This design was run with a modified .lib file in place of the original IHP SG13G2 PDK's. Gate delays, capacitances and power were changed (see the excerpt below), so these are not the results of the original IHP SG13G2. The PDK's .lef, .gds and wire RC files are unchanged.

[config.mk]
export PLATFORM = ihp-sg13g2
export DESIGN_NAME = mux_nx1_reg
export DESIGN_NICKNAME = d
export VERILOG_FILES = /design/src/rtl/mux_nx1_reg.sv
export SDC_FILE = /design/constraint.sdc
export NUM_CORES = 1
export LEC_CHECK = 0
export ABC_AREA = 0
export BUFFER_PORTS_ARGS = -buffer_cell sg13g2_buf_2
export CORE_UTILIZATION = 55
export CTS_CLUSTER_SIZE = 7
export DETAILED_ROUTE_END_ITERATION = 7
export GPL_ROUTABILITY_DRIVEN = 0
export LIB_FILES = /design/modified/sg13g2_stdcell_typ_1p20V_25C.lib
export PLACE_DENSITY = 0.77
export SLEW_MARGIN = 25
export SYNTH_ARGS = -nofsm -noshare
export SYNTH_HDL_FRONTEND = slang
export SYNTH_SLANG_ARGS = --single-unit
[constraint.sdc]
create_clock -name clk -period 2.3 [get_ports clk]
set_input_delay 0.23 -clock clk [delete_from_list [all_inputs] [get_ports clk]]
set_output_delay 0.23 -clock clk [all_outputs]
set_load 0.02 [all_outputs]
[src/rtl/mux_nx1_reg.sv]
// N-to-1 valid/ready multiplexer with a single registered output stage and
// fixed-select or round-robin arbitration. Define MUX_NX1_CHAN_OUT_EN to add out_chan.
module mux_nx1_reg #(
  parameter int WIDTH    = 1,
  parameter int CHANNELS = 8,
  localparam int SEL_W   = $clog2(CHANNELS)
) (
  input  logic                      clk,
  input  logic                      rst_n,
  input  logic [CHANNELS*WIDTH-1:0] in_data,
  input  logic [CHANNELS-1:0]       in_valid,
  output logic [CHANNELS-1:0]       in_ready,
  input  logic                      mode,
  input  logic [SEL_W-1:0]          sel,
  output logic [WIDTH-1:0]          out_data,
  output logic                      out_valid,
  input  logic                      out_ready
`ifdef MUX_NX1_CHAN_OUT_EN
  ,
  output logic [SEL_W-1:0]          out_chan
`endif
);

  logic [WIDTH-1:0]    r_data;
  logic                r_valid;
  logic [SEL_W-1:0]    r_ptr;

  logic                w_load_en;
  logic                w_grant_vld;
  logic [SEL_W-1:0]    w_grant_idx;
  logic [SEL_W-1:0]    w_ptr_next;
  logic [WIDTH-1:0]    w_sel_data;
  logic                w_in_xfer;
  logic [CHANNELS-1:0] w_in_ready;
  int                  w_idx;

  assign w_load_en = ~r_valid | out_ready;

  // NOTE: every combinational output gets a default first so no path leaves it unassigned (no latch).
  always_comb begin
    w_grant_vld = 1'b0;
    w_grant_idx = '0;
    w_idx       = 0;
    if (!mode) begin
      if (int'(sel) < CHANNELS) begin
        w_grant_vld = 1'b1;
        w_grant_idx = sel;
      end
    end else begin
      // Search upward from ptr, wrapping at CHANNELS rather than at 2**SEL_W.
      for (int i = CHANNELS - 1; i >= 0; i--) begin
        w_idx = int'(r_ptr) + i;
        if (w_idx >= CHANNELS) w_idx = w_idx - CHANNELS;
        if (in_valid[w_idx]) begin
          w_grant_vld = 1'b1;
          w_grant_idx = SEL_W'(w_idx);
        end
      end
    end
  end

  always_comb begin
    w_in_ready = '0;
    w_sel_data = '0;
    for (int k = 0; k < CHANNELS; k++) begin
      w_in_ready[k] = rst_n & w_load_en & w_grant_vld & (w_grant_idx == SEL_W'(k));
      if (w_grant_idx == SEL_W'(k)) w_sel_data = in_data[k*WIDTH +: WIDTH];
    end
  end

  assign w_in_xfer  = |(w_in_ready & in_valid);
  assign w_ptr_next = (w_grant_idx == SEL_W'(CHANNELS - 1)) ? '0 : w_grant_idx + SEL_W'(1);

  // NOTE: state registers use non-blocking assignments so every flop samples pre-edge values.
  always_ff @(posedge clk) begin
    if (!rst_n) begin
      r_valid <= 1'b0;
      r_data  <= '0;
      r_ptr   <= '0;
    end else if (w_in_xfer) begin
      r_valid <= 1'b1;
      r_data  <= w_sel_data;
      r_ptr   <= w_ptr_next;
    end else if (r_valid && out_ready) begin
      r_valid <= 1'b0;
    end
  end

`ifdef MUX_NX1_CHAN_OUT_EN
  logic [SEL_W-1:0] r_chan;

  always_ff @(posedge clk) begin
    if (!rst_n) begin
      r_chan <= '0;
    end else if (w_in_xfer) begin
      r_chan <= w_grant_idx;
    end
  end

  assign out_chan = r_chan;
`else
`endif

  assign in_ready  = w_in_ready;
  assign out_data  = r_data;
  assign out_valid = r_valid;

endmodule

[ihp-sg13g2_excerpts/config.mk]
# From ihp-sg13g2/config.mk (excerpt)
# A value set with ?= is a default, which the design's own settings replace.
export DONT_USE_CELLS += \
sg13g2_lgcp_1 \
sg13g2_sighold \
sg13g2_slgcp_1 \
sg13g2_dfrbp_2
export MIN_ROUTING_LAYER    ?= Metal2
export MAX_ROUTING_LAYER    ?= Metal5
[ihp-sg13g2_excerpts/tech.lef]
# From ihp-sg13g2/lef/sg13g2_tech.lef (excerpt)
LAYER Metal1
  TYPE ROUTING ;
  DIRECTION HORIZONTAL ;
  PITCH 0.42 ;
  WIDTH 0.16 ;
END Metal1
LAYER Metal2
  TYPE ROUTING ;
  DIRECTION VERTICAL ;
  PITCH 0.48 ;
  WIDTH 0.20 ;
END Metal2
LAYER Metal3
  TYPE ROUTING ;
  DIRECTION HORIZONTAL ;
  PITCH 0.42 ;
  WIDTH 0.20 ;
END Metal3
LAYER Metal4
  TYPE ROUTING ;
  DIRECTION VERTICAL ;
  PITCH 0.48 ;
  WIDTH 0.20 ;
END Metal4
LAYER Metal5
  TYPE ROUTING ;
  DIRECTION HORIZONTAL ;
  PITCH 0.42 ;
  WIDTH 0.20 ;
END Metal5
# From ihp-sg13g2/lef/sg13g2_stdcell.lef (excerpt)
SITE CoreSite
  CLASS CORE ;
  SIZE 0.48 BY 3.78 ;
END CoreSite
[ihp-sg13g2_excerpts/setRC.tcl]
# From ihp-sg13g2/setRC.tcl (excerpt)
# kohm/um and pF/um, for estimates until the routed wires are extracted.
set_layer_rc -layer Metal2 -resistance 2.53519E-03 -capacitance 1.69121E-04
set_layer_rc -layer Metal3 -resistance 1.54329E-03 -capacitance 1.82832E-04
set_layer_rc -layer Metal4 -resistance 6.31424E-04 -capacitance 1.66454E-04
set_layer_rc -layer Metal5 -resistance 6.84051E-04 -capacitance 8.57431E-05
set_wire_rc -signal -resistance 2.07259E-03 -capacitance 1.73072E-04
set_wire_rc -clock -resistance 2.48603E-03 -capacitance 1.44812E-04
[ihp-sg13g2_excerpts/modified/cells.lib]
/* modified .lib: these are not the original PDK's values */
/* An excerpt, not the whole library; the values are the modified ones that the flow read. It holds,
   for a selection of cell families, the type with the most total area after synthesis of run 1. It
   also covers part of the worst setup path after synthesis of run 1. Delay tables are given for
   some arcs of that path, cut to the rows and columns near its slews and loads. Where several
   tables fit an arc's edges, the slowest sets its delay; tables that set no delay on this path are
   left out. Further tables are examples, with their first few index points only. Everything else is
   left out. */
/* /design/modified/sg13g2_stdcell_typ_1p20V_25C.lib (modified) */
library (sg13g2_stdcell_typ_1p20V_25C) {
  delay_model : table_lookup;
  capacitive_load_unit (1,pf);
  leakage_power_unit : "1pW";
  time_unit : "1ns";
  voltage_unit : "1V";
  input_threshold_pct_fall : 50;
  input_threshold_pct_rise : 50;
  nom_voltage : 1.2;
  output_threshold_pct_fall : 50;
  output_threshold_pct_rise : 50;
  slew_lower_threshold_pct_fall : 20;
  slew_lower_threshold_pct_rise : 20;
  slew_upper_threshold_pct_fall : 80;
  slew_upper_threshold_pct_rise : 80;
  power_lut_template (POWER_7x7ds1) {
    variable_1 : input_transition_time;
    variable_2 : total_output_net_capacitance;
  }
  lu_table_template (TIMING_DELAY_7x7ds1) {
    variable_1 : input_net_transition;
    variable_2 : total_output_net_capacitance;
  }
  power_lut_template (passive_POWER_7x1ds1) {
    variable_1 : input_transition_time;
  }
  cell (sg13g2_a21o_1) {
    area : 12.7008;
    pin (X) {
      direction : "output";
      function : "((A1*A2)+B1)";
      timing () {
        related_pin : "B1";
        timing_sense : positive_unate;
        timing_type : combinational;
        when : "(A1 * !A2)";
        cell_fall (TIMING_DELAY_7x7ds1) {
          index_1 ("0.0186, 0.0966, 0.174");
          index_2 ("0.001, 0.0234");
          values ( \
            "0.0567883, 0.0974944", \
            "0.0772065, 0.118147", \
            "0.0920795, 0.133977" \
          );
        }
      }
    }
    pin (A1) {
      direction : "input";
      capacitance : 0.00241865;
      rise_capacitance : 0.00241188;
      fall_capacitance : 0.00242542;
    }
    pin (A2) {
      direction : "input";
      capacitance : 0.00249853;
      rise_capacitance : 0.00253774;
      fall_capacitance : 0.00245932;
    }
    pin (B1) {
      direction : "input";
      capacitance : 0.00234215;
      rise_capacitance : 0.0023994;
      fall_capacitance : 0.00228491;
    }
  }
  cell (sg13g2_a221oi_1) {
    area : 14.5152;
    cell_leakage_power : 209.948;
    pin (Y) {
      direction : "output";
      function : "!((A1*A2)+(B1*B2)+C1)";
    }
    pin (A1) {
      direction : "input";
      capacitance : 0.00264023;
      rise_capacitance : 0.00261771;
      fall_capacitance : 0.00266275;
    }
    pin (A2) {
      direction : "input";
      capacitance : 0.0026722;
      rise_capacitance : 0.00271518;
      fall_capacitance : 0.00262923;
    }
    pin (B1) {
      direction : "input";
      capacitance : 0.00260283;
      rise_capacitance : 0.00259543;
      fall_capacitance : 0.00261024;
    }
    pin (B2) {
      direction : "input";
      capacitance : 0.00268833;
      rise_capacitance : 0.00274587;
      fall_capacitance : 0.00263079;
    }
    pin (C1) {
      direction : "input";
      capacitance : 0.00254175;
      rise_capacitance : 0.0026107;
      fall_capacitance : 0.0024728;
    }
  }
  cell (sg13g2_and2_1) {
    area : 9.072;
    cell_leakage_power : 191.278;
    pin (X) {
      direction : "output";
      function : "(A*B)";
      timing () {
        related_pin : "A";
        timing_sense : positive_unate;
        timing_type : combinational;
        cell_rise (TIMING_DELAY_7x7ds1) {
          index_1 ("0.0186, 0.0966, 0.174");
          index_2 ("0.001, 0.0234, 0.039");
          values ( \
            "0.0643086, 0.13103, 0.173421", \
            "0.0955326, 0.163198, 0.205516", \
            "0.116023, 0.184489, 0.227027" \
          );
        }
      }
    }
    pin (A) {
      direction : "input";
      capacitance : 0.00193235;
      rise_capacitance : 0.00193372;
      fall_capacitance : 0.00193096;
    }
    pin (B) {
      direction : "input";
      capacitance : 0.00192745;
      rise_capacitance : 0.00196802;
      fall_capacitance : 0.00188688;
    }
  }
  cell (sg13g2_buf_16) {
    area : 45.36;
    pin (X) {
      direction : "output";
      function : "A";
      timing () {
        related_pin : "A";
        timing_sense : positive_unate;
        timing_type : combinational;
        cell_rise (TIMING_DELAY_7x7ds1) {
          index_1 ("0.0186, 0.0966");
          index_2 ("0.001, 0.3744, 0.624");
          values ( \
            "0.0638053, 0.148134, 0.198363", \
            "0.106715, 0.192405, 0.242528" \
          );
        }
      }
    }
    pin (A) {
      direction : "input";
      capacitance : 0.0122759;
      rise_capacitance : 0.0124818;
      fall_capacitance : 0.0120701;
    }
  }
  cell (sg13g2_buf_8) {
    area : 23.5872;
    cell_leakage_power : 1295.33;
    pin (X) {
      direction : "output";
      function : "A";
    }
    pin (A) {
      direction : "input";
      capacitance : 0.00616736;
      rise_capacitance : 0.00627037;
      fall_capacitance : 0.00606436;
    }
  }
  cell (sg13g2_dfrbpq_1) {
    area : 48.9888;
    cell_leakage_power : 862.772;
    pin (Q) {
      direction : "output";
      function : "IQ";
      timing () {
        related_pin : "CLK";
        timing_sense : non_unate;
        timing_type : rising_edge;
        cell_rise (TIMING_DELAY_7x7ds1) {
          index_1 ("0.0186, 0.0966");
          index_2 ("0.001, 0.0234");
          values ( \
            "0.173506, 0.245927", \
            "0.21521, 0.288269" \
          );
        }
      }
    }
    pin (CLK) {
      direction : "input";
      capacitance : 0.00271429;
      rise_capacitance : 0.00290996;
      fall_capacitance : 0.002486;
      internal_power () {
        rise_power (passive_POWER_7x1ds1) {
          index_1 ("0.0186, 0.0966, 0.174");
          values ( \
            "0.0108259, 0.0104473, 0.0104732" \
          );
        }
      }
    }
    pin (D) {
      direction : "input";
      capacitance : 0.00139123;
      rise_capacitance : 0.00138134;
      fall_capacitance : 0.00140113;
    }
    pin (RESET_B) {
      direction : "input";
      capacitance : 0.00498493;
      rise_capacitance : 0.00499466;
      fall_capacitance : 0.00497681;
    }
    ff (IQ,IQN) {
      clear : "RESET_B'";
      clocked_on : "CLK";
      next_state : "D";
    }
  }
  cell (sg13g2_inv_1) {
    area : 5.4432;
    cell_leakage_power : 148.688;
    pin (Y) {
      direction : "output";
      function : "!(A)";
      timing () {
        related_pin : "A";
        timing_sense : negative_unate;
        timing_type : combinational;
        cell_rise (TIMING_DELAY_7x7ds1) {
          index_1 ("0.0186, 0.0966");
          index_2 ("0.001, 0.0234, 0.039");
          values ( \
            "0.0238551, 0.0984804, 0.148639", \
            "0.0462067, 0.14776, 0.199917" \
          );
        }
      }
    }
    pin (A) {
      direction : "input";
      capacitance : 0.00212191;
      rise_capacitance : 0.00216021;
      fall_capacitance : 0.00208363;
    }
  }
  cell (sg13g2_mux2_1) {
    area : 18.144;
    pin (X) {
      direction : "output";
      function : "(!S*A0)+(S*A1)";
      timing () {
        related_pin : "S";
        timing_sense : negative_unate;
        timing_type : combinational;
        when : "(A0 * !A1)";
        cell_fall (TIMING_DELAY_7x7ds1) {
          index_1 ("0.0186, 0.0966");
          index_2 ("0.001, 0.0234");
          values ( \
            "0.11643, 0.171935", \
            "0.144473, 0.199917" \
          );
        }
      }
    }
    pin (A0) {
      direction : "input";
      capacitance : 0.00208541;
      rise_capacitance : 0.00211726;
      fall_capacitance : 0.00205356;
    }
    pin (A1) {
      direction : "input";
      capacitance : 0.00216346;
      rise_capacitance : 0.00219518;
      fall_capacitance : 0.00213174;
    }
    pin (S) {
      direction : "input";
      capacitance : 0.00378773;
      rise_capacitance : 0.00382244;
      fall_capacitance : 0.00375302;
    }
  }
  cell (sg13g2_mux4_1) {
    area : 38.1024;
    cell_leakage_power : 1199.64;
    pin (X) {
      direction : "output";
      function : "(A0*(!S0*!S1))+(A1*(S0*!S1))+(A2*(!S0*S1))+(A3*(S0*S1))";
      internal_power () {
        related_pin : "S1";
        rise_power (POWER_7x7ds1) {
          index_1 ("0.0186, 0.0966, 0.174");
          index_2 ("0.001, 0.0234");
          values ( \
            "0.0121214, 0.0126091", \
            "0.0125997, 0.0131904", \
            "0.013043, 0.0134897" \
          );
        }
      }
    }
    pin (A0) {
      direction : "input";
      capacitance : 0.0020868;
      rise_capacitance : 0.00211941;
      fall_capacitance : 0.00205419;
    }
    pin (A1) {
      direction : "input";
      capacitance : 0.00206981;
      rise_capacitance : 0.00210041;
      fall_capacitance : 0.00203921;
    }
    pin (A2) {
      direction : "input";
      capacitance : 0.00208579;
      rise_capacitance : 0.0021171;
      fall_capacitance : 0.00205448;
    }
    pin (A3) {
      direction : "input";
      capacitance : 0.00213211;
      rise_capacitance : 0.00216254;
      fall_capacitance : 0.00210166;
    }
    pin (S0) {
      direction : "input";
      capacitance : 0.00618659;
      rise_capacitance : 0.007373;
      fall_capacitance : 0.00500017;
    }
    pin (S1) {
      direction : "input";
      capacitance : 0.00376354;
      rise_capacitance : 0.00380498;
      fall_capacitance : 0.0037221;
    }
  }
  cell (sg13g2_nand2_1) {
    area : 7.2576;
    cell_leakage_power : 145.43;
    pin (Y) {
      direction : "output";
      function : "!(A*B)";
    }
    pin (A) {
      direction : "input";
      capacitance : 0.00236646;
      rise_capacitance : 0.00240066;
      fall_capacitance : 0.00233226;
    }
    pin (B) {
      direction : "input";
      capacitance : 0.00244206;
      rise_capacitance : 0.00253874;
      fall_capacitance : 0.00234536;
    }
  }
  cell (sg13g2_nand2b_1) {
    area : 9.072;
    pin (Y) {
      direction : "output";
      function : "!(!A_N*B)";
      timing () {
        related_pin : "B";
        timing_sense : negative_unate;
        timing_type : combinational;
        cell_fall (TIMING_DELAY_7x7ds1) {
          index_1 ("0.0186, 0.0966");
          index_2 ("0.001, 0.0234");
          values ( \
            "0.0336913, 0.11793", \
            "0.0544405, 0.14949" \
          );
        }
      }
    }
    pin (A_N) {
      direction : "input";
      capacitance : 0.00183859;
      rise_capacitance : 0.00186312;
      fall_capacitance : 0.00181405;
    }
    pin (B) {
      direction : "input";
      capacitance : 0.0024808;
      rise_capacitance : 0.00257784;
      fall_capacitance : 0.00238377;
    }
  }
  cell (sg13g2_nor2_1) {
    area : 7.2576;
    cell_leakage_power : 210.626;
    pin (Y) {
      direction : "output";
      function : "!(A+B)";
      timing () {
        related_pin : "A";
        timing_sense : negative_unate;
        timing_type : combinational;
        cell_rise (TIMING_DELAY_7x7ds1) {
          index_1 ("0.0186, 0.0966, 0.174");
          index_2 ("0.001, 0.0234, 0.039");
          values ( \
            "0.0478206, 0.197125, 0.299473", \
            "0.0747961, 0.232606, 0.335298", \
            "0.0894535, 0.263563, 0.367566" \
          );
        }
      }
    }
    pin (A) {
      direction : "input";
      capacitance : 0.00328393;
      rise_capacitance : 0.00325315;
      fall_capacitance : 0.00331471;
    }
    pin (B) {
      direction : "input";
      capacitance : 0.00315258;
      rise_capacitance : 0.00323219;
      fall_capacitance : 0.00307297;
    }
  }
  cell (sg13g2_o21ai_1) {
    area : 9.072;
    cell_leakage_power : 164.632;
    pin (Y) {
      direction : "output";
      function : "!((A1+A2)*B1)";
      timing () {
        related_pin : "A1";
        timing_sense : negative_unate;
        timing_type : combinational;
        cell_rise (TIMING_DELAY_7x7ds1) {
          index_1 ("0.0186, 0.0966");
          index_2 ("0.001, 0.0234, 0.039");
          values ( \
            "0.0494627, 0.165484, 0.244928", \
            "0.0705577, 0.189464, 0.269117" \
          );
        }
      }
      internal_power () {
        related_pin : "B1";
        rise_power (POWER_7x7ds1) {
          index_1 ("0.0186, 0.0966, 0.174");
          index_2 ("0.001, 0.0234, 0.039");
          values ( \
            "0.00258921, 0.00337439, 0.00336273", \
            "0.00235473, 0.00301353, 0.00307311", \
            "0.00258143, 0.00279237, 0.00300084" \
          );
        }
      }
    }
    pin (A1) {
      direction : "input";
      capacitance : 0.00266352;
      rise_capacitance : 0.0027367;
      fall_capacitance : 0.00259035;
    }
    pin (A2) {
      direction : "input";
      capacitance : 0.00263907;
      rise_capacitance : 0.00278676;
      fall_capacitance : 0.00249139;
    }
    pin (B1) {
      direction : "input";
      capacitance : 0.00253561;
      rise_capacitance : 0.0026067;
      fall_capacitance : 0.00246452;
    }
  }
  cell (sg13g2_or2_1) {
    area : 9.072;
    cell_leakage_power : 203.364;
    pin (X) {
      direction : "output";
      function : "(A+B)";
      timing () {
        related_pin : "A";
        timing_sense : positive_unate;
        timing_type : combinational;
        cell_rise (TIMING_DELAY_7x7ds1) {
          index_1 ("0.0186, 0.0966");
          index_2 ("0.001, 0.0234");
          values ( \
            "0.03382, 0.0734046", \
            "0.0561182, 0.0960168" \
          );
        }
      }
    }
    pin (A) {
      direction : "input";
      capacitance : 0.00219719;
      rise_capacitance : 0.00218878;
      fall_capacitance : 0.00220559;
    }
    pin (B) {
      direction : "input";
      capacitance : 0.00204444;
      rise_capacitance : 0.00209057;
      fall_capacitance : 0.00199829;
    }
  }
  cell (sg13g2_tiehi) {
    area : 7.2576;
    cell_leakage_power : 162.585;
    pin (L_HI) {
      direction : "output";
      function : "1";
    }
  }
  cell (sg13g2_xnor2_1) {
    area : 14.5152;
    cell_leakage_power : 420.697;
    pin (Y) {
      direction : "output";
      function : "!(A^B)";
      timing () {
        related_pin : "A";
        timing_sense : non_unate;
        timing_type : combinational;
        cell_rise (TIMING_DELAY_7x7ds1) {
          index_1 ("0.0186, 0.0966");
          index_2 ("0.001, 0.0234, 0.039");
          values ( \
            "0.0331816, 0.113713, 0.168572", \
            "0.0499821, 0.133336, 0.188416" \
          );
        }
      }
    }
    pin (A) {
      direction : "input";
      capacitance : 0.00517205;
      rise_capacitance : 0.00520258;
      fall_capacitance : 0.00514151;
    }
    pin (B) {
      direction : "input";
      capacitance : 0.00468125;
      rise_capacitance : 0.00470084;
      fall_capacitance : 0.00466165;
    }
  }
}
The following results are with the modified .lib, not the original.
The excerpt's cells in the synthesized netlist of run 1
Cells by type: mux4_1 (number 10, area 381.0 um2); mux2_1 (number 19, area 344.7 um2); dfrbpq_1 (number 5, area 244.9 um2); o21ai_1 (number 18, area 163.3 um2); nor2_1 (number 22, area 159.7 um2); buf_8 (number 5, area 117.9 um2); nand2_1 (number 15, area 108.9 um2); a221oi_1 (number 7, area 101.6 um2); nand2b_1 (number 10, area 90.7 um2); a21o_1 (number 7, area 88.9 um2); inv_1 (number 15, area 81.6 um2); or2_1 (number 6, area 54.4 um2); buf_16 (number 1, area 45.4 um2); and2_1 (number 4, area 36.3 um2); xnor2_1 (number 2, area 29.0 um2); tiehi (number 1, area 7.3 um2); other types (17) (number 73, area 769.0 um2); all cells (number 220, area 2824.8 um2).

Cell delays on the worst setup path before layout of run 1
No wires, ideal clock.

Path kind: register to output. Launch clock arrival: 0.0000 ns.

Arc by arc: dfrbpq_1 (pins CLK->Q, edges rise->rise, slew at the input 0.0000 ns, load 0.0163 pF, arc delay 0.2129 ns, arrival at the output 0.2129 ns); buf_16 (pins A->X, edges rise->rise, slew at the input 0.0842 ns, load 0.0443 pF, arc delay 0.1098 ns, arrival at the output 0.3228 ns); mux2_1 (pins S->X, edges rise->fall, slew at the input 0.0318 ns, load 0.0081 pF, arc delay 0.1388 ns, arrival at the output 0.4615 ns); buf_8 (pins A->X, edges fall->fall, slew at the input 0.0421 ns, load 0.0255 pF, arc delay 0.0945 ns, arrival at the output 0.5560 ns); mux4_1 (pins A3->X, edges fall->fall, slew at the input 0.0295 ns, load 0.0054 pF, arc delay 0.1610 ns, arrival at the output 0.7170 ns); nor2b_2 (pins B_N->Y, edges fall->fall, slew at the input 0.0387 ns, load 0.0085 pF, arc delay 0.1018 ns, arrival at the output 0.8188 ns); a21o_1 (pins B1->X, edges fall->fall, slew at the input 0.0358 ns, load 0.0026 pF, arc delay 0.0642 ns, arrival at the output 0.8830 ns); a221oi_1 (pins B1->Y, edges fall->rise, slew at the input 0.0168 ns, load 0.0063 pF, arc delay 0.0895 ns, arrival at the output 0.9725 ns); buf_8 (pins A->X, edges rise->rise, slew at the input 0.0928 ns, load 0.0205 pF, arc delay 0.1135 ns, arrival at the output 1.0860 ns); buf_8 (pins A->X, edges rise->rise, slew at the input 0.0310 ns, load 0.0267 pF, arc delay 0.0820 ns, arrival at the output 1.1681 ns); nand2b_1 (pins B->Y, edges rise->fall, slew at the input 0.0311 ns, load 0.0133 pF, arc delay 0.0841 ns, arrival at the output 1.2522 ns); nor2_1 (pins A->Y, edges fall->rise, slew at the input 0.0797 ns, load 0.0200 pF, arc delay 0.2013 ns, arrival at the output 1.4534 ns).

Arrival time: 1.4534 ns. Data required time: 2.0700 ns. Slack: 0.6166 ns.

The following results are with the modified .lib, not the original.
==> results.json, run 1 <==
{
  "cp_slowest_cell": "dfrbpq_1",
  "clk_path_buf_depth": 2,
  "required_ns": 2.07,
  "cp_common_cell": "buf_2",
  "syn_area_mm2": 0.002825,
  "final_common_cell": "buf_2",
  "htree_levels": 1,
  "setup_viol": 0,
  "die-width_um": 106.7,
  "status": "finished clean",
  "tns_ns": 0,
  "hold_viol": 0,
  "rrSetupSlack_ns": 0.18,
  "die_h_um": 106.7,
  "portBuffers": 32,
  "p_per_area_mw_per_mm2": 562.3,
  "worst_slack_ns": 0.1790,
  "antenna_found_initial": 0,
  "worst-path-buf-inv": 3,
  "grt_pass1_wl_um": 10070,
  "hold_end": "out_valid",
  "cp_num_cells": 10,
  "nWellTaps": 0,
  "metal3_length_um": 3050,
  "synth-seq-cells": 5,
  "routed-wl-metal4_um": 202,
  "core_mm2": 0.004834,
  "drv_fanout": 0,
  "ios": 33,
  "leakagePower_nw": 321.7,
  "nNetsFinal": 287,
  "cts_setup_buffers": 0,
  "slew_headroom": 0.8771,
  "max_cap_violations": 0,
  "final_cell_mix": "buf_2 (37), nor2_1 (22), buf_1 (22)",
  "vdd_drop_max_mv": 5.381,
  "place_ws_ns": 0.2707,
  "cts.sink_count": 5,
  "max_stage_delay_ns": 0.29,
  "reg2reg_from": "r_ptr[0]",
  "detail-route-antenna-nets": 0,
  "min_path_cells": 3,
  "areaGrowthSynthToFinish_pct": 8.414,
  "p_total_mw": 1.722,
  "fp-row-count": 18,
  "synth.avg_cell_area_um2": 12.84,
  "path_class": "register to output pin",
  "vias_per_cell": 6.452,
  "cts_tree": "done",
  "postCtsHoldBufs": 0,
  "yosysWarnings": 1,
  "reg2reg_depth": 12,
  "reg2reg_to": "out_data",
  "drv_slew": 0,
  "hp-class": "primary input to register",
  "worst_pin_slew_ns": 0.3081,
  "synth.distinct_cells": 33,
  "fill_cells": 259,
  "top_layer_used": "Metal4",
  "crit_chain": "buf_2, mux2_1, mux4_1, nor2b_2, a21o_1, a221oi_1, buf_1, nand2b_1, nor2_1, buf_2",
  "post-route-min-period_ns": 2.121,
  "holdWs_ns": 0.2664,
  "crit_fanout": 8,
  "grt_pass1_vias": 1778,
  "vias": 1697,
  "clk_latency_ns": 0.18,
  "yosysSeqAreaShare": 0.08671,
  "period_share": 0.9222,
  "fmax_mhz": 471.5,
  "startpoint_type": "register",
  "routed_wl_um": 6207,
  "drt-metal2-wl_um": 2953,
  "critPathTopFamily": "buffers and inverters",
  "start_util": 0.5845,
  "synth_top_flop_cell": "dfrbpq_1",
  "hp-start": "out_ready",
  "skew_ns": 0.0008610,
  "cts_root_buffer": "buf_4",
  "synthCells": 220,
  "clk_pin_slew_ns": 0.04,
  "drc": 0,
  "postCtsResizedCells": 0,
  "die_area_mm2": 0.01138,
  "worst_ep_arrival_time_ns": 1.89,
  "track_usage": 0.07617,
  "dr.pass1.iters": 4,
  "worstSetupEndpointType": "output pin",
  "rsz0062_at_grt": "false",
  "cts_made_buffers": 3,
  "antennaDiodeCount": 0,
  "wl_per_cell_um": 23.60,
  "drtIter0Drc": 116,
  "grt_max_degree": 9,
  "grt_overflow_total": 0,
  "layout-drive-gt1-share": 0.1711,
  "dpl.hpwl_um": 4989
}
cell usage after synthesis, types with 2 or more instances:
cell / n / area [um2]
a221oi_1: 7 / 101.6
a21oi_1: 10 / 90.72
buf_2: 8 / 72.58
nor3_1: 9 / 81.65
mux4_1: 10 / 381.0
nand2_1: 15 / 108.9
a21o_1: 7 / 88.91
o21ai_1: 18 / 163.3
nor2_1: 22 / 159.7
nand4_1: 9 / 97.98
inv_1: 15 / 81.65
nor2b_1: 4 / 36.29
or2_1: 6 / 54.43
a22oi_1: 7 / 75.94
dfrbpq_1: 5 / 244.9
buf_8: 5 / 117.9
and4_1: 2 / 29.03
and2_1: 4 / 36.29
or3_1: 4 / 50.80
nand3b_1: 2 / 25.40
buf_1: 5 / 36.29
mux2_1: 19 / 344.7
nand2b_1: 10 / 90.72
nand3_1: 2 / 18.14
nor4_1: 2 / 21.77
buf_4: 5 / 72.58
xnor2_1: 2 / 29.03
routing by layer:
layer,global-route usage,vias to the layer above
Metal1,-,884
Metal5,0,-
Metal2,0.1792,772
Metal4,0,0
Metal3,0.1307,41
power breakdown:
group	switching, mW	internal (mW)
sequential	0.0264	0.168
combinational	0.589	0.854
clock	0.0238	0.0604
total	0.639	1.08
logic make-up after synthesis:
| family | count (synthesis) | synth area share |
|---|---|---|
| compound gates | 50 | 0.1894 |
| other cells | 1 | 0.002569 |
| simple gates | 94 | 0.3032 |
| buf+inv | 39 | 0.1509 |
| flops | 5 | 0.08671 |
| xor+xnor | 2 | 0.01028 |
| mux | 29 | 0.2569 |
worst max-delay path by stage:
stage | startpoint | endpoint
after floorplan | r_ptr[0] | in_ready[0]
after global placement | r_ptr[0] | r_ptr[0]
after detailed placement | r_ptr[0] | r_ptr[2]
after CTS | r_ptr[0] | in_ready[0]
after global routing | r_ptr[0] | in_ready[2]
final | r_ptr[0] | in_ready[2]
final cells by class:
class                      count  area [um2]  area share
clock buffer                   4       58.06     0.01896
inverter                      15       81.65     0.02666
multi-input combinational    175        2146      0.7008
sequential                     5       244.9     0.07998
tie                            5       36.29     0.01185
timing repair buffer          59       495.3      0.1617
state kept, by name, indices dropped and copies added, names as in the netlist:
signal / count
out_data: 1
out_valid: 1
r_ptr: 3
worst register-to-register path: cells and delay by family (launching register included):
kind | cells | stage delay, ns
multiplexers | 3 | 0.50
buffers and inverters | 2 | 0.40
flip-flops | 1 | 0.29
AND/OR/NAND/NOR | 4 | 0.53
AO/OA/AOI/OAI | 3 | 0.27
through the flow:
stage	util	area, um2	std cells
finish	0.6336	3063	263
global route	0.6336	3063	263
CTS	0.6336	3063	263
detailed placement	0.6216	3005	259
global placement	0.6216	3005	259
floorplan	-	2854	224
Power figures use the tool's default switching activity.
==> run 2, diff against run 1 <==
Settings changed: ABC_AREA 0 to 1, GPL_TIMING_DRIVEN from default to 1, HOLD_SLACK_MARGIN from default to 0.06, PLACE_DENSITY 0.77 to 0.79.
The following results are with the modified .lib, not the original.
==> run 2 against run 1 <==
  * First-iteration DRC count fell by 17%
  * Area after synthesis decreased by 16%
  * Utilization decreased by 1.6 points
  * Register-to-register slack gained 0.17 ns
  * Hold slack improved by 0.0033 ns
  * Routed wire length is 15% lower
  * Cell area down 15%
  * Via count is 2.8% lower
  * Largest power group unchanged
  * Die area down 11%
  * Final cell count grew 8.0%
  * Global-route usage fell by 0.57 points
==> results.json, run 2 <==
{
  "status": "finished clean",
  "cts_root_buffer": "buf_2",
  "grt_pass1_vias": 1560,
  "antennaDiodeCount": 0,
  "crit_fanout": 8,
  "nNetsFinal": 308,
  "die_area_mm2": 0.01016,
  "synth.distinct_cells": 27,
  "fmax_mhz": 487.6,
  "drtIter0Drc": 96,
  "nWellTaps": 0,
  "yosysSeqAreaShare": 0.1028,
  "worstSetupEndpointType": "output pin",
  "p_per_area_mw_per_mm2": 601.2,
  "wl_per_cell_um": 18.64,
  "ios": 33,
  "regMostFlops": "r_ptr",
  "grt_overflow_total": 0,
  "worst_pin_slew_ns": 0.2599,
  "leakagePower_nw": 250.3,
  "portBuffers": 32,
  "routed-wl-metal4_um": 156,
  "period_share": 0.8917,
  "final_common_cell": "nand2_1",
  "setup_viol": 0,
  "required_ns": 2.07,
  "syn_area_mm2": 0.002382,
  "metal3_length_um": 2581,
  "cts_tree": "done",
  "detail-route-antenna-nets": 0,
  "synth_largest_area_cell": "nand2_1",
  "layout-drive-gt1-share": 0.1761,
  "synth-seq-cells": 5,
  "reg2reg_depth": 17,
  "largest_reg_flops": 3,
  "grt_max_degree": 9,
  "areaGrowthSynthToFinish_pct": 8.835,
  "vdd_drop_max_mv": 14.34,
  "hold_viol": 0,
  "htree_levels": 1,
  "synthTopCellsByCount": "nand2_1 (59), a21oi_1 (37), inv_1 (34)",
  "fp-row-count": 17,
  "drt-metal2-wl_um": 2555,
  "drv_slew": 0,
  "dpl.hpwl_um": 4463,
  "design_area_mm2": 0.002593,
  "cts_setup_buffers": 0,
  "yosys-top-cells-area": "nand2_1 (18%), a21oi_1 (14%), dfrbpq_1 (10%)",
  "yosysWarnings": 1,
  "min_path_cells": 3,
  "path_class": "register to output pin",
  "rsz0062_at_grt": "false",
  "post-route-min-period_ns": 2.051,
  "core_mm2": 0.004195,
  "clk_latency_ns": 0.16,
  "start_util": 0.5679,
  "synth.avg_cell_area_um2": 9.885,
  "postCtsHoldBufs": 0,
  "synthCells": 241,
  "drv_fanout": 0,
  "grt_pass1_wl_um": 8589,
  "vias_per_cell": 5.806,
  "drc": 0,
  "worst_ep_arrival_time_ns": 1.82,
  "cts_made_buffers": 3,
  "hp-class": "primary input to register",
  "vias": 1649,
  "postCtsResizedCells": 0,
  "antenna_found_initial": 0,
  "track_usage": 0.07048,
  "dpl-instance-area_mm2": 0.002549,
  "die-width_um": 100.8,
  "die_h_um": 100.8,
  "clk_pin_slew_ns": 0.04,
  "top_layer_used": "Metal4",
  "cts.sink_count": 5,
  "startpoint_type": "register",
  "final_cell_mix": "nand2_1 (59), a21oi_1 (37), buf_2 (35)",
  "clk_path_buf_depth": 2,
  "routed_wl_um": 5293,
  "dr.pass1.iters": 4,
  "tns_ns": 0,
  "max_cap_violations": 0,
  "synth_top_flop_cell": "dfrbpq_1",
  "yosysTopAreaCellShare": 0.1797,
  "yosysMostFrequentCell": "nand2_1",
  "slew_headroom": 0.8963,
  "skew_ns": 0.001738
}
run 2: critical path, stage by stage, from the launching register on:
cell and delay, ns:
dfrbpq_2 0.26, buf_1 0.16, xnor2_1 0.15, a21oi_1 0.10, inv_1 0.08, o21ai_1 0.05, nand2_1 0.04, a21oi_1 0.04
o21ai_1 0.06, nand2b_1 0.06, a21oi_1 0.06, o21ai_1 0.14, inv_4 0.09, buf_1 0.13, nand3_1 0.08, inv_1 0.05
buf_2 0.12
run 2: final timing paths:
kind                   from     endpoint  slack, ns
hold / removal    out_ready    out_valid       0.27
setup reg to reg   r_ptr[1]     r_ptr[1]       0.35
hold reg to reg   out_valid    out_valid       0.32
setup / recovery   r_ptr[1]  in_ready[5]       0.25
run 2: cell families (layout without fill, tap and decap cells):
logic type,count (synthesis),count (layout),synth area share
buffers and inverters,49,88,0.1980
other,1,5,0.003047
AND/OR/NAND/NOR,120,120,0.4250
flip-flops,5,5,0.1028
AO/OA/AOI/OAI,61,61,0.2406
XOR/XNOR,5,5,0.03047
run 2: area by class of cell:
cell class              instances  area [um2]
inverters                      39       225.0
clock buffers                   4       41.73
multi-input cells             186        1658
repair buffers                 45       384.7
fillers                       297        1602
flip-flops and latches          5       246.8
tie cells                       5       36.29
run 2: routing by layer:
layer,GRT usage,vias up
Metal4,0,0
Metal1,-,864
Metal2,0.1717,745
Metal3,0.1174,40
Metal5,0,-
run 2: power breakdown:
group	internal, mW	switching [mW]	total [mW]
clock network	0.0394	0.0205	0.0601
logic	0.563	0.748	1.31
registers	0.165	0.0233	0.188
run 2: stage by stage:
step	instances	util	setup slack, ns	total power, mW	hold slack [ns]
6_report	284	0.6181	0.2491	1.559	0.2697
5_1_grt	284	0.6181	0.07327	1.713	0.2648
4_1_cts	284	0.6176	0.2088	1.537	0.2681
3_5_place_dp	280	0.6077	0.3240	1.471	0.3053
3_3_place_gp	280	0.6077	0.3216	1.467	0.3007
2_1_floorplan	245	-	0.7629	1.321	0.3475
==> run 3, diff against run 2 <==
Settings changed: CELL_PAD_IN_SITES_DETAIL_PLACEMENT from default to 1, CELL_PAD_IN_SITES_GLOBAL_PLACEMENT from default to 2, CORE_UTILIZATION 55 to 31, PLACE_DENSITY 0.79 to default, PLACE_DENSITY_LB_ADDON from default to 0.1.
The following results are with the modified .lib, not the original.
==> run 3 against run 2 <==
  * Hold slack got worse by 0.022 ns
  * Count of clock-buffer cells in the layout unchanged
  * Utilization is 26 points lower
  * Register-to-register slack worse by 0.05 ns
  * Die area is 48% higher
  * Worst setup slack worse by 0.0023 ns
  * Cell area is 0.56% higher
  * Via count decreased by 5.6%
  * Clock skew about the same
  * Routed wire length is 20% higher
  * Critical path depth unchanged
  * Critical path type unchanged
  * First-iteration DRC count is 46% lower
==> results.json, run 3 (synthesis gave the netlist of run 2 again) <==
{
  "status": "finished clean",
  "ios": 33,
  "areaGrowthSynthToFinish_pct": 9.444,
  "clk_latency_ns": 0.18,
  "hp-class": "primary input to register",
  "drtIter0Drc": 52,
  "nWellTaps": 0,
  "die_area_mm2": 0.01505,
  "core_mm2": 0.007265,
  "post-route-min-period_ns": 2.053,
  "cts_root_buffer": "buf_4",
  "grt_overflow_total": 0,
  "postCtsHoldBufs": 0,
  "antennaDiodeCount": 0,
  "vias_per_cell": 5.498,
  "worst_ep_arrival_time_ns": 1.82,
  "rsz0062_at_grt": "false",
  "worstSetupEndpointType": "output pin",
  "die-width_um": 122.7,
  "grt_max_degree": 9,
  "start_util": 0.3279,
  "drv_slew": 0,
  "hold_viol": 0,
  "regMostFlops": "r_ptr",
  "cts.sink_count": 5,
  "tns_ns": 0,
  "routed_wl_um": 6336,
  "setup_viol": 0,
  "grt_pass1_vias": 1684,
  "clk_path_buf_depth": 2,
  "period_share": 0.8927,
  "htree_levels": 1,
  "cts_tree": "done",
  "design_area_mm2": 0.002607,
  "max_cap_violations": 0,
  "antenna_found_initial": 0,
  "fp-row-count": 22,
  "die_h_um": 122.7,
  "drc": 0,
  "slew_headroom": 0.9149,
  "nNetsFinal": 307,
  "wl_per_cell_um": 22.39,
  "worst_pin_slew_ns": 0.2134,
  "skew_ns": 0.001537,
  "portBuffers": 32,
  "required_ns": 2.07,
  "clk_pin_slew_ns": 0.04,
  "vias": 1556,
  "dr.pass1.iters": 4,
  "final_cell_mix": "nand2_1 (59), a21oi_1 (37), buf_2 (35)",
  "grt_pass1_wl_um": 10140,
  "detail-route-antenna-nets": 0,
  "dpl.hpwl_um": 5513,
  "crit_fanout": 7,
  "path_class": "register to output pin",
  "cts_made_buffers": 3,
  "drv_fanout": 0,
  "track_usage": 0.05714,
  "layout-drive-gt1-share": 0.1873,
  "largest_reg_flops": 3,
  "startpoint_type": "register",
  "dpl-instance-area_mm2": 0.002544,
  "final_common_cell": "nand2_1",
  "fmax_mhz": 487.1
}
-- run 3: timing repair --
item                                   in CTS  in global routing
resized for setup                           0                  3
setup buffers                               0                  0
setup endpoints to repair                   0                  7
endpoints found under the hold margin       0                  0
-- run 3: path summary, 6_finish.rpt --
| path | from | endpoint | slack [ns] | cells past startpoint |
|---|---|---|---|---|
| setup / recovery | r_ptr[0] | in_ready[1] | 0.25 | 16 |
| hold / removal | out_ready | out_valid | 0.25 | 3 |
| setup reg to reg | r_ptr[0] | r_ptr[2] | 0.30 | 17 |
| hold reg to reg | out_valid | out_valid | 0.31 | 2 |
-- run 3: final cells by class --
cell class	instances	area, um2
clock buffers	4	58.06
repair buffers	44	382.8
flip-flops and latches	5	246.8
tie cells	5	36.29
multi-input cells	186	1658
inverters	39	225.0
fillers	612	4658
-- run 3: routing by layer --
metal	part of all wire	wire length [um]	global-route usage
Metal4	0.0038	24	0
Metal5	0	0	0
Metal2	0.53	3334	0.1382
Metal3	0.47	2976	0.09547
-- run 3: per-stage QoR --
| stage | util | worst slack, ns | cells | hold slack [ns] |
|---|---|---|---|---|
| after global routing | 0.3589 | 0.01188 | 283 | 0.2645 |
| after floorplan | - | 0.7629 | 245 | 0.3475 |
| after detailed placement | 0.3502 | 0.2761 | 279 | 0.3059 |
| final | 0.3589 | 0.2469 | 283 | 0.2474 |
| after CTS | 0.3581 | 0.1231 | 283 | 0.2491 |
| after global placement | 0.3502 | 0.2661 | 279 | 0.3090 |
-- run 3: critical path, stage by stage (launching register included) --
cell and delay, ns:
dfrbpq_2 0.25, buf_1 0.14, buf_2 0.13, nand2_1 0.07, nand2_1 0.04, nand2_1 0.06
a21oi_1 0.11, a21oi_2 0.04, nand2_1 0.04, nor2_1 0.05, nand4_1 0.05, nand3_1 0.16
inv_2 0.11, buf_2 0.15, nand3_1 0.07, inv_1 0.04, buf_2 0.11
Power of run 3 is left out: the tool's default activity adds up to more than one toggle a clock period on the data nets, which glitch-free logic cannot reach.
